$ cat config.mk
export PLATFORM = asap7
export DESIGN_NAME = mem_port_arbiter
export DESIGN_NICKNAME = d
export VERILOG_FILES = /design/src/rtl/mem_port_arbiter.sv
export SDC_FILE = /design/constraint.sdc
export NUM_CORES = 1
export LEC_CHECK = 0
export BUFFER_PORTS_ARGS = -buffer_cell BUFx2_ASAP7_75t_R
export CORE_MARGIN = 1
export CORE_UTILIZATION = 51
export CORNER = BC
export CTS_CLUSTER_DIAMETER = 40
export DETAILED_ROUTE_END_ITERATION = 8
export HOLD_SLACK_MARGIN = 15.0
export PLACE_DENSITY = 0.94
export SYNTH_ARGS = -nofsm -noshare
export SYNTH_HDL_FRONTEND = slang
export SYNTH_SLANG_ARGS = --single-unit
$ cat constraint.sdc
# times in ps, capacitances in fF
create_clock -name clk -period 360 [get_ports clk]
set_input_delay 18 -clock clk [delete_from_list [all_inputs] [get_ports clk]]
set_output_delay 18 -clock clk [all_outputs]
set_load 2 [all_outputs]
$ cat src/rtl/mem_port_arbiter.sv
// Two-port arbiter sharing one memory bus between instruction fetch (port 1) and data access (port 2).
// Define MEM_ARB_IPRIO_EN to let the fetch port win ties; by default the data port wins.
module mem_port_arbiter #(
    parameter int ADDR_W = 32,
    parameter int DATA_W = 32
) (
    input  logic              clk,
    input  logic              reset,
    input  logic              i_rd,
    input  logic [ADDR_W-1:0] i_addr,
    output logic [DATA_W-1:0] i_rdata,
    output logic              memValid1,
    input  logic              d_rd,
    input  logic              d_wr,
    input  logic [ADDR_W-1:0] d_addr,
    input  logic [DATA_W-1:0] d_wdata,
    input  logic [1:0]        d_size,
    input  logic              d_sign,
    output logic [DATA_W-1:0] d_rdata,
    output logic              memValid2,
    output logic              m_req,
    output logic              m_we,
    output logic [ADDR_W-1:0] m_addr,
    output logic [DATA_W-1:0] m_wdata,
    output logic [1:0]        m_size,
    output logic              m_sign,
    input  logic              m_ack,
    input  logic [DATA_W-1:0] m_rdata
);

    // state  | meaning
    // IDLE   | pick a pending port, issue it; zero-wait ack stays here
    // LOCK_I | fetch access outstanding, fields held until m_ack
    // LOCK_D | data access outstanding, fields held until m_ack
    typedef enum logic [1:0] {IDLE, LOCK_I, LOCK_D} state_t;

    state_t            state, state_nxt;
    logic              done_i, done_d;
    logic [DATA_W-1:0] i_cap, d_cap;
    logic              d_req, pend_i, pend_d;
    logic              grant_i, grant_d;
    logic              ack_i, ack_d, advance;

    assign d_req  = d_rd | d_wr;
    assign pend_i = i_rd & ~done_i;
    assign pend_d = d_req & ~done_d;

    always_comb begin
        grant_i   = 1'b0;
        grant_d   = 1'b0;
        state_nxt = state;
        case (state)
            IDLE: begin
`ifdef MEM_ARB_IPRIO_EN
                grant_i = pend_i;
                grant_d = pend_d & ~pend_i;
`else
                grant_d = pend_d;
                grant_i = pend_i & ~pend_d;
`endif
                if ((grant_i | grant_d) && !m_ack)
                    state_nxt = grant_d ? LOCK_D : LOCK_I;
            end
            LOCK_I: begin
                grant_i = 1'b1;
                if (m_ack) state_nxt = IDLE;
            end
            LOCK_D: begin
                grant_d = 1'b1;
                if (m_ack) state_nxt = IDLE;
            end
            default: state_nxt = IDLE;
        endcase
    end

    // Reset gates the request combinationally so an in-flight lock is dropped at once.
    assign m_req   = ~reset & (grant_i | grant_d);
    assign m_we    = grant_d & d_wr;
    assign m_addr  = grant_d ? d_addr : i_addr;
    assign m_wdata = d_wdata;
    assign m_size  = grant_d ? d_size : 2'd2;
    assign m_sign  = grant_d & d_sign;

    assign ack_i = m_req & m_ack & grant_i;
    assign ack_d = m_req & m_ack & grant_d;

    assign memValid1 = reset | ~i_rd | done_i | ack_i;
    assign memValid2 = reset | ~d_req | done_d | ack_d;
    assign advance   = memValid1 & memValid2;

    assign i_rdata = ack_i ? m_rdata : i_cap;
    assign d_rdata = ack_d ? (d_wr ? '0 : m_rdata) : d_cap;

    always_ff @(posedge clk) begin
        if (reset) begin
            state  <= IDLE;
            done_i <= 1'b0;
            done_d <= 1'b0;
            i_cap  <= '0;
            d_cap  <= '0;
        end else begin
            state  <= state_nxt;
            done_i <= ~advance & (done_i | ack_i);
            done_d <= ~advance & (done_d | ack_d);
            if (ack_i) i_cap <= m_rdata;
            if (ack_d) d_cap <= d_wr ? '0 : m_rdata;
        end
    end

endmodule

Word-level counts from Yosys, hierarchy flattened
Cells that the tools add are included.
{"block": "word_totals", "mem_bits_ro": 0, "input_bits": 137, "output_inout_bits": 135, "memories": 0, "ramBits": 0, "elab_cells": 55, "register_bits": 68, "latch_bits": 0}
{"block": "classes", "addsub": 0, "n_mul": 0, "div_mod_pow": 0, "bitwise": 30, "n_lt_le_gt_ge": 0, "mux": 11, "shift": 0, "n_eq_ne": 4, "reduce_logical": 5}
{"cell": "$mux W32", "n": 4}
{"cell": "$and A1 B1 Y1", "n": 12}
{"cell": "$or A1 B1 Y1", "n": 11}
{"cell": "$mux W2", "n": 4}
{"cell": "$not A1 Y1", "n": 7}
{"cell": "$pmux W1 S2", "n": 2}
{"cell": "$pmux W2 S2", "n": 1}
{"cell": "$eq A2 B1 Y1 const B", "n": 1}
{"cell": "$eq A2 B2 Y1 const B", "n": 1}
{"cell": "$logic_not A2 Y1", "n": 1}
{"cell": "$ne A2 B1 Y1 const B", "n": 1}
{"cell": "$ne A2 B2 Y1 const B", "n": 1}
{"cell": "$reduce_and A2 Y1", "n": 1}
{"cell": "$reduce_or A2 Y1", "n": 1}
{"cell": "$logic_and A1 B1 Y1", "n": 1}
{"cell": "$logic_not A1 Y1", "n": 1}

Longest topological paths before layout
Gate-level depths: netlist (run 1).
{"block": "depth", "word_depth": 13, "depth_mapped": 7, "depth_no_buf": 4}

Least setup slack after synthesis (run 1)
Ideal clock, no wire load.
{"block": "synth_timing", "path_kind": "flip-flop to output port", "from": "register state[1]", "to": "output i_rdata[21]", "path_stages_with_launch": 7, "setup_slack_ps": 183.5, "required_time_ps": 342.0, "n_path_buf": 2, "arrival_time_ps": 158.5, "path_cell_list": "DFFHQNx1 BUFx6f AND3x2 AO22x2 AND2x4 BUFx8 OA21x2"}
{"block": "synth_via", "elab_chain_len": 7, "word_cells_on_any_way": 10, "cone_classes": "2 x eq/ne; 3 x mux; 4 x bitwise; 1 x reduce/logical"}
{"element": "start: declaration", "line_no": "37", "rtl": "state_t state, state_nxt;"}
{"element": "start signal: assignment", "line_no": "102", "rtl": "state <= state_nxt;"}
{"element": "$eq A2 B1 Y1 (tied with other cells)", "line_no": "52", "rtl": "case (state)"}
{"element": "$pmux W1 S2", "line_no": "52"}
{"element": "$or A1 B1 Y1", "line_no": "77", "rtl": "assign m_req = ~reset & (grant_i | grant_d);"}
{"element": "$and A1 B1 Y1", "line_no": "77"}
{"element": "$and A1 B1 Y1", "line_no": "84", "rtl": "assign ack_i = m_req & m_ack & grant_i;"}
{"element": "$and A1 B1 Y1 (*)", "line_no": "84"}
{"element": "$mux W32 (*)"}
{"element": "end: declaration", "line_no": "11", "rtl": "output logic [DATA_W-1:0] i_rdata,"}
Every way passes the cells marked *; elsewhere a longest branch is shown, timed or not.

Final worst setup path (run 1)
{"block": "layout_timing", "from": "register done_d", "to": "output d_rdata[31]"}
{"block": "layout_via", "elab_chain_len": 10, "word_cells_on_any_way": 11, "cone_classes": "3 x mux; 8 x bitwise"}
{"element": "start: declaration", "line_no": "38", "rtl": "logic done_i, done_d;"}
{"element": "start signal: assignment", "line_no": "104", "rtl": "done_d <= ~advance & (done_d | ack_d);"}
{"element": "$not A1 Y1 (*)", "line_no": "46", "rtl": "assign pend_d = d_req & ~done_d;"}
{"element": "$and A1 B1 Y1 (*)", "line_no": "46"}
{"element": "$not A1 Y1", "line_no": "59", "rtl": "grant_i = pend_i & ~pend_d;"}
{"element": "$and A1 B1 Y1", "line_no": "59"}
{"element": "$pmux W1 S2", "line_no": "52"}
{"element": "$or A1 B1 Y1", "line_no": "77"}
{"element": "$and A1 B1 Y1", "line_no": "77"}
{"element": "$and A1 B1 Y1", "line_no": "85", "rtl": "assign ack_d = m_req & m_ack & grant_d;"}
{"element": "$and A1 B1 Y1 (*)", "line_no": "85"}
{"element": "$mux W32 (*)"}
{"element": "end: declaration", "line_no": "19", "rtl": "output logic [DATA_W-1:0] d_rdata,"}
Marked as above.

==> results of run 1 <==
[critical path, cell delays in order, from the launching register on]
cell      delay [ps]
DFFHQNx1          43
OAI21x1           24
AOI21x1           16
BUFx3             27
NAND2x2           22
BUFx6f            25
AO21x1            31
BUFx2             17
[metal layers]
metal | wire (um) | GRT usage (%) | up-vias
M6 | 5 | 0.456 | 0
M3 | 814 | 23.0 | 581
M1 | - | - | 2428
M2 | 591 | 26.3 | 3105
M4 | 283 | 5.08 | 202
M5 | 155 | 5.10 | 22
M7 | 0 | 0 | -
[cells in the mapped netlist (all sizes together)]
master / count
AO22: 1
DFFHQN: 68
NOR2: 34
INV: 68
BUF: 87
AND4: 35
AOI22: 1
OR3: 34
AND2: 37
OA21: 99
OAI21: 1
AOI21: 1
AOI211: 1
AO21: 100
OR2: 3
NAND2: 3
AND3: 33
[registers in the layout, summed over array words and instances, names as in the netlist]
register  flops
i_cap        32
state         2
done_i        1
done_d        1
d_cap        32
[power by group through the flow]
stage,logic (uW),registers [uW],clock network (uW)
6_report,268,306,165
5_1_grt,279,307,174
4_1_cts,266,306,166
3_5_place_dp,249,316,0
3_3_place_gp,248,316,0
2_1_floorplan,196,315,0
[area by class of cell]
| type | instances | area share [%] |
|---|---|---|
| inverters | 68 | 3.57 |
| well taps | 82 | 2.87 |
| repair buffers | 287 | 25.4 |
| clock buffers | 12 | 1.42 |
| flip-flops and latches | 68 | 23.8 |
| multi-input cells | 383 | 43.0 |
[worst max-delay path by stage]
| stage | depth (start not counted) | endpoint |
|---|---|---|
| after detailed placement | 6 | i_rdata[17] |
| after global placement | 5 | i_rdata[29] |
| after global routing | 6 | i_rdata[26] |
| after CTS | 6 | i_rdata[17] |
| final | 7 | d_rdata[31] |
| after floorplan | 6 | i_rdata[21] |
[logic make-up (layout without fill, tap and decap cells)]
| group | Yosys count | after routing | synth area share (%) |
|---|---|---|---|
| AOI/OAI and AO/OA | 204 | 204 | 29.5 |
| and+or+nand+nor | 179 | 179 | 24.6 |
| buffers and inverters | 155 | 367 | 16.0 |
| DFF | 68 | 68 | 29.9 |
[metrics by stage]
step                      setup WS (ps)  utilization [%]  total power (uW)  area [um^2]  hold WS, ps
final                              50.4             66.4               739         83.4         20.8
after global routing               54.1             66.4               759         83.4         19.7
after CTS                          71.1             66.4               739         83.3         15.1
after detailed placement            122             61.5               565         77.2         36.0
after global placement              125             61.5               564         77.2         36.0
after floorplan                     184                -               511         66.3         31.3
[repair_timing]
action / in CTS / in global routing
hold endpoints to repair: 67 / 1
hold buffers: 67 / 1
setup buffers: 0 / 0
endpoints found under the setup margin: 0 / 0
==> metrics.md, run 1 <==
| Metric | Value |
|---|---|
| Outcome | complete, no violations |
| Fin. Hold Viols | 0 |
| Placer congestion estimate | 0.570 |
| Element type at the critical path end | output port |
| Post-synth top area share | between 20 and 30% |
| CTS Buf Count | 9 |
| Area grow syn2layout | 25.9% |
| Avg WL per Cell | around 2.1 um |
| GRT Util Overall | around 12% |
| Int Power | between 500 and 600 uW |
| Most common cell after layout, fill and taps aside | BUFx2 |
| Sequential Area | between 15 and 20 um^2 |
| Ranking of synthesized cells by area | DFFHQNx1 30%, OA21x2 15%, AO21x1 13%, BUFx2 6.9%, AND4x1 5.4% |
| HP Class | input pin to flip-flop |
| Worst Setup Start Kind | flip-flop |
| Crit path kind | flip-flop to output port |
| Pin count of the biggest net entering global routing | slightly above 50 |
| IO Count | around 270 |
| WP data arrival | 292 ps |
| Slew margin rel. | between 40% and 50% |
| Skew-Pair Late Insertion Delay | ~45 ps |
| Drt first pass iters | 4 |
| H-tree levels | 3 |
| Final cell count without fillers | 900 |
| Layout Skew | 2.26 ps |
| Flop pwr share | about two fifths |
| Most area-hungry cell type in the Yosys netlist | DFFHQNx1 |
| Core Box Area | 126 um^2 |
| N_diodes | 0 |
| Num rows | between 40 and 50 |
| Hold Startpoint | d_rd |
| Clock power frac | between 20% and 30% |
| Sw power | 231 uW |
| Nets | approximately 950 |
| GRT overflow | 0 |
| Post-DP HPWL | 1.26 mm |
| Fin crit share | 86.0% |
| CTS Buffer Depth | 2 |
| Peak Freq | roughly 3200 MHz |
| Endpoint, Worst Hold | done_d$_SDFF_PP0_ |
| Most frequent cells in the layout | 277 x BUFx2, 100 x AO21x1, 99 x OA21x2, 68 x INVx1, 68 x DFFHQNx1 |
| Pwr dens | 8860 nW/um^2 |
| First-pass GRT wire length | 2.83 mm |
| Syn Nets | 743 |
| Multi-input logic area | between 30 and 40 um^2 |
| Drt drc | 0 |
| Gate power share | a little over a third |
| Final Slew Violations | 0 |
| Sw Ratio | between 30% and 40% |
| Number of library cell types mapped by synthesis | 24 |
| Root Driver | BUFx4 |
| CP Launch Point | done_d$_SDFF_PP0_ |
| RSZ-0062 raised after global routing | false |
| Synth warnings | 1 |
| Die width | roughly 13 um |
| Hold Path Stages | 4 |
| WL final | 1.85 mm |
| Vias | 6,338 |
| Starting Density | approximately 53% |
| Vias in the first global route | between 5k and 6k |
| Post-CTS sizing | 0 |
| Die height | roughly 13 um |
| Fillers | about 660 |
| Proportion of layout cells with a drive suffix above 1 | 53.9% |
| Max VDD drop | ~2.5 mV |
| 1st-iter DRT viols | about 120 |
| CTS tree | done |
| Fin crit period | between 300 and 400 ps |
| Max_cap viols | 0 |
| Static Leak | roughly 0.057 uW |
| Clk pin slew, worst setup/hold paths | around 14 ps |
| TNS Setup | 0 ps |
| Placed Instances | 820 |
| Syn_area_per_cell | 0.109 um^2 |
| Final ANT Viol Nets | 0 |
| Setup violations, final | 0 |
| Area of the mapped netlist | roughly 66 um^2 |
| Cells after Synth | roughly 600 |
| CTS sink cnt | 68 |
| Worst reg2reg path depth | 6 |
| Die ar. | 179 um^2 |
| CP max FO | 50 |
| R2R setup slack | 127 ps |
| Port Buffers | roughly 210 |
| RR Startpoint | state[0]$_SDFFE_PP0P_ |
| Vias per cell | 7.04 |
| Yosys reg bits | between 60 and 70 |
| Worst-Margin Slew | roughly 180 ps |
| Required @ worst endpoint | between 300 and 400 ps |
| Register area share after synthesis | between 20 and 30% |
| RR Endpoint | d_cap[31]$_SDFF_PP0_ |
No activity file was read; power rests on OpenSTA's default activity.
==> run 2: changes to the inputs <==
--- a/config.mk
+++ b/config.mk
@@ -9,10 +9,12 @@
 export CORE_MARGIN = 1
 export CORE_UTILIZATION = 51
 export CORNER = BC
+export CTS_BUF_LIST = BUFx4_ASAP7_75t_R BUFx8_ASAP7_75t_R BUFx16f_ASAP7_75t_R
 export CTS_CLUSTER_DIAMETER = 40
 export DETAILED_ROUTE_END_ITERATION = 8
 export HOLD_SLACK_MARGIN = 15.0
 export PLACE_DENSITY = 0.94
+export RECOVER_POWER = 25
 export SYNTH_ARGS = -nofsm -noshare
 export SYNTH_HDL_FRONTEND = slang
 export SYNTH_SLANG_ARGS = --single-unit
==> metrics.md, run 2 (synthesized netlist as in run 1, its figures left out) <==
| Metric | Value |
|---|---|
| Outcome | complete, no violations |
| Proportion of layout cells with a drive suffix above 1 | 53.7% |
| Layout Skew | roughly 2.4 ps |
| Endpoint, Worst Hold | done_d$_SDFF_PP0_ |
| H-tree levels | 3 |
| RR Endpoint | d_cap[31]$_SDFF_PP0_ |
| WP data arrival | between 300 and 400 ps |
| Placer congestion estimate | approximately 0.57 |
| Core Box Area | between 100 and 150 um^2 |
| Port Buffers | slightly above 200 |
| Setup violations, final | 0 |
| Area grow syn2layout | 25.9% |
| Drt drc | 0 |
| Pwr dens | about 9000 nW/um^2 |
| Static Leak | 0.0574 uW |
| Sw power | 230 uW |
| RR Startpoint | state[0]$_SDFFE_PP0P_ |
| GRT overflow | 0 |
| Int Power | between 500 and 600 uW |
| CTS sink cnt | 68 |
| CTS Buffer Depth | 2 |
| Final Util | 66.4% |
| First-pass GRT wire length | 2.83 mm |
| Die width | roughly 13 um |
| Num rows | 41 |
| CP max FO | 50 |
| Post-DP HPWL | 1.26 mm |
| Final ANT Viol Nets | 0 |
| Avg WL per Cell | a little over 2 um |
| Most common cell after layout, fill and taps aside | BUFx2 |
| Fillers | 655 |
| RSZ-0062 raised after global routing | false |
| Hold Path Stages | 4 |
| IO Count | 272 |
| Fin crit period | 323 ps |
| Vias per cell | 7.07 |
| Hold Startpoint | d_rd |
| Required @ worst endpoint | ~340 ps |
| Peak Freq | a little over 3000 MHz |
| Slew margin rel. | 44.3% |
| Nets | 954 |
| Worst-Margin Slew | approximately 180 ps |
| Worst Setup Start Kind | flip-flop |
| Top flop regs | d_cap x32, i_cap x32, state x2 |
| Fin crit share | 89.6% |
| Vias in the first global route | ~5.8k |
| Vias | roughly 6.4k |
| CTS tree | done |
| Clk pin slew, worst setup/hold paths | about 15 ps |
| HP Class | input pin to flip-flop |
| R2R setup slack | roughly 110 ps |
| TNS Setup | 0 ps |
| Starting Density | between 50 and 60% |
| Element type at the critical path end | output port |
| Pin count of the biggest net entering global routing | 51 |
| Drt first pass iters | 4 |
| Die ar. | roughly 180 um^2 |
| Most frequent cells in the layout | 277 x BUFx2, 100 x AO21x1, 99 x OA21x2, 68 x INVx1, 68 x DFFHQNx1 |
| Sw Ratio | between 30 and 40% |
| Final Slew Violations | 0 |
| CTS Buf Count | 9 |
| Skew-Pair Late Insertion Delay | 45 ps |
| WL final | around 1.9 mm |
| Worst reg2reg path depth | 6 |
| Max_cap viols | 0 |
| Root Driver | BUFx4 |
| 1st-iter DRT viols | 90 |
| Crit path kind | flip-flop to output port |
| Flop pwr share | about two fifths |
| Die height | about 13 um |
| Gate power share | approximately 36% |
| GRT Util Overall | roughly an eighth |
| Clock power frac | 23.5% |
| Fin. Hold Viols | 0 |
| Hold Slack | roughly 21 ps |
| N_diodes | 0 |
| Max VDD drop | 2.72 mV |
run 2: how the worst max path moves through the flow:
stage	from	end	slack, ps	depth (start not counted)
floorplan	state[1]$_SDFFE_PP0P_	i_rdata[21]	184	6
global route	state[0]$_SDFFE_PP0P_	d_rdata[31]	35	7
global placement	state[1]$_SDFFE_PP0P_	i_rdata[29]	125	5
detailed placement	state[1]$_SDFFE_PP0P_	i_rdata[17]	122	6
CTS	state[1]$_SDFFE_PP0P_	i_rdata[17]	71	6
finish	state[0]$_SDFFE_PP0P_	d_rdata[31]	37	7
run 2: power groups by stage:
stage / logic, uW / registers [uW] / clock network (uW)
6_report: 267 / 306 / 177
5_1_grt: 278 / 307 / 185
4_1_cts: 266 / 306 / 177
3_5_place_dp: 249 / 316 / 0
3_3_place_gp: 248 / 316 / 0
2_1_floorplan: 196 / 315 / 0
run 2: final cells by class:
cell class              count  area (um^2)  area share [%]
multi-input cells         383         35.8            42.9
inverters                  68         2.97            3.57
repair buffers            287         21.1            25.3
flip-flops and latches     68         19.8            23.8
clock buffers              12         1.30            1.56
well taps                  82         2.39            2.87
run 2: metrics by stage:
stage	power [uW]	setup WS, ps	area (um^2)	instances
floorplan	511	184	66.3	606
global placement	564	125	77.2	820
detailed placement	565	122	77.2	820
CTS	750	71.2	83.4	899
global route	770	35.4	83.4	900
finish	750	37.3	83.4	900
run 2: timing repair:
action	4_1_cts	5_1_grt
endpoints found under the hold margin	67	1
resized for setup	0	0
setup buffers	0	0
hold buffers	67	1
run 2: layer usage:
| layer | wire, um | GRT usage, % |
|---|---|---|
| M7 | 0 | 0 |
| M6 | 5 | 0.456 |
| M5 | 155 | 5.03 |
| M4 | 295 | 5.08 |
| M3 | 808 | 22.9 |
| M2 | 587 | 26.4 |
run 2: critical path, stage by stage, from the launching register on:
cell,delay (ps)
DFFHQNx1,41
INVx1,23
AOI21x1,13
BUFx3,28
NAND2x1,47
BUFx6f,28
AO21x1,25
BUFx2,17
==> run 3: changes to the inputs <==
--- a/config.mk
+++ b/config.mk
@@ -6,14 +6,16 @@
 export NUM_CORES = 1
 export LEC_CHECK = 0
 export BUFFER_PORTS_ARGS = -buffer_cell BUFx2_ASAP7_75t_R
+export CELL_PAD_IN_SITES_DETAIL_PLACEMENT = 1
+export CELL_PAD_IN_SITES_GLOBAL_PLACEMENT = 1
 export CORE_MARGIN = 1
-export CORE_UTILIZATION = 51
+export CORE_UTILIZATION = 37
 export CORNER = BC
 export CTS_BUF_LIST = BUFx4_ASAP7_75t_R BUFx8_ASAP7_75t_R BUFx16f_ASAP7_75t_R
 export CTS_CLUSTER_DIAMETER = 40
 export DETAILED_ROUTE_END_ITERATION = 8
 export HOLD_SLACK_MARGIN = 15.0
-export PLACE_DENSITY = 0.94
+export PLACE_DENSITY = 0.95
 export RECOVER_POWER = 25
 export SYNTH_ARGS = -nofsm -noshare
 export SYNTH_HDL_FRONTEND = slang
==> metrics.md, run 3 (synthesized netlist as in run 1, its figures left out) <==
| Metric | Value |
|---|---|
| N_diodes | 0 |
| Max_cap viols | 0 |
| CTS sink cnt | about 70 |
| Most common cell after layout, fill and taps aside | BUFx2 |
| Pin count of the biggest net entering global routing | a little under 70 |
| Area grow syn2layout | 26.0% |
| M2 usage | about 23% |
| Setup bufs post-CTS | 0 |
| Nets | about 950 |
| GRT overflow | 0 |
| CTS Buffer Depth | 2 |
| 1st-iter DRT viols | around 200 |
| Setup violations, final | 0 |
| M3 usage | between 20% and 30% |
| Final ANT Viol Nets | 0 |
| Slew margin rel. | a little under two fifths |
| Multi-input logic area | 35.9 um^2 |
| GRT Util Overall | between 10 and 15% |
| CP max FO | 44 |
| Placed Instances | 829 |
| WP data arrival | around 300 ps |
| Final Slew Violations | 0 |
| Sequential Area | 19.8 um^2 |
| Fin. Hold Viols | 0 |
| Fillers | between 1k and 1.5k |
| Drt drc | 0 |
| Drt first pass iters | 2 |
| First-pass GRT wire length | around 3.2 mm |
| Worst-Margin Slew | around 200 ps |
| Avg WL per Cell | between 2 and 2.5 um |
| Die ar. | 237 um^2 |
| Peak Freq | between 3000 and 4000 MHz |
| Top flop regs | d_cap x32, i_cap x32, state x2 |
| WL final | 2.09 mm |
| Proportion of layout cells with a drive suffix above 1 | between 50% and 60% |
| Element type at the critical path end | output port |
| Post-DP HPWL | ~1.4 mm |
| Placed Instance Area | a little under 80 um^2 |
| Vias per cell | roughly 6.9 |
| CTS tree | done |
| Pwr dens | ~9200 nW/um^2 |
| HP Class | input pin to flip-flop |
| Root Driver | BUFx4 |
| H-tree levels | 3 |
| Worst Setup Start Kind | flip-flop |
| Placer congestion estimate | about 0.54 |
| TNS Setup | 0 ps |
| Static Leak | ~0.057 uW |
| Layout Skew | between 2 and 3 ps |
| CTS Buf Count | 9 |
| Final cell count without fillers | about 910 |
| Skew-Pair Late Insertion Delay | approximately 47 ps |
| Vias | ~6.3k |
| Port Buffers | about 210 |
| Core Box Area | about 180 um^2 |
| Num rows | 49 |
| Most frequent cells in the layout | 276 x BUFx2, 100 x AO21x1, 99 x OA21x2, 68 x INVx1, 68 x DFFHQNx1 |
| Max VDD drop | 2.20 mV |
| Outcome | complete, no violations |
| RSZ-0062 raised after global routing | false |
| Die height | approximately 15 um |
| Fin crit period | between 300 and 400 ps |
| Required @ worst endpoint | about 340 ps |
| Vias in the first global route | approximately 6.2k |
| IO Count | roughly 270 |
| Starting Density | 37.5% |
| Die width | ~15 um |
| Post-route cell area | 83.5 um^2 |
| GR Util M4 | ~3.9% |
| Fin crit share | between 80% and 90% |
| Most utilized layer in the global route result | M2 |
| Clk pin slew, worst setup/hold paths | 16 ps |
| Crit path kind | flip-flop to output port |
[run 3: cell count changes in the layout (fill, tap and decap cells not counted), sizes merged]
cell	delta
INV	+2
BUF	-7
[run 3: repair_timing]
| action | in CTS | in global routing |
|---|---|---|
| resized for setup | 0 | 0 |
| hold buffers | 67 | 0 |
| endpoints found under the hold margin | 66 | 0 |
[run 3: routing by layer]
metal | vias to the layer above | routed length (um) | part of all wire (%)
M1 | 2415 | - | -
M2 | 3179 | 745 | 36
M3 | 448 | 947 | 45
M4 | 214 | 220 | 11
M5 | 16 | 171 | 8.2
M6 | 8 | 8 | 0.38
M7 | - | 0 | 0
[run 3: stage by stage]
stage / hold slack, ps / setup slack, ps / utilization [%] / power (uW)
final: 17.5 / 47.2 / 47.3 / 770
after global placement: 36.0 / 80.8 / 43.7 / 567
after global routing: 15.5 / 34.1 / 47.3 / 794
after detailed placement: 36.0 / 77.1 / 43.7 / 569
after CTS: 15.3 / 56.9 / 47.3 / 773
after floorplan: 31.3 / 184 / - / 511
[run 3: cell type report]
type	instances	area share (%)
tap	98	3.42
multi-input combinational	383	42.9
clock buffer	13	1.68
inverter	68	3.56
sequential	68	23.8
timing repair buffer	279	24.5
clock inverter	2	0.157
[run 3: worst max-delay path: stages, from the launching register on]
cell	delay, ps
DFFHQNx1	58
AND3x2	31
AOI22x1	42
BUFx6f	37
OR3x1	29
OA21x2	14
BUFx2	16
[run 3: where the power goes]
part	switching, uW	internal (uW)	leakage, uW
sequential	5.69	300	0.0112
combinational	137	133	0.0447
clock	101	93.7	0.00115
total	244	527	0.0570
[run 3: worst paths after layout]
check	from	to	slack, ps	cells past startpoint
hold reg to reg	done_d$_SDFF_PP0_	done_d$_SDFF_PP0_	50	2
setup / recovery	state[1]$_SDFFE_PP0P_	i_rdata[26]	47	6
setup reg to reg	state[1]$_SDFFE_PP0P_	i_cap[29]$_SDFF_PP0_	123	5
hold / removal	d_rd	done_d$_SDFF_PP0_	18	4
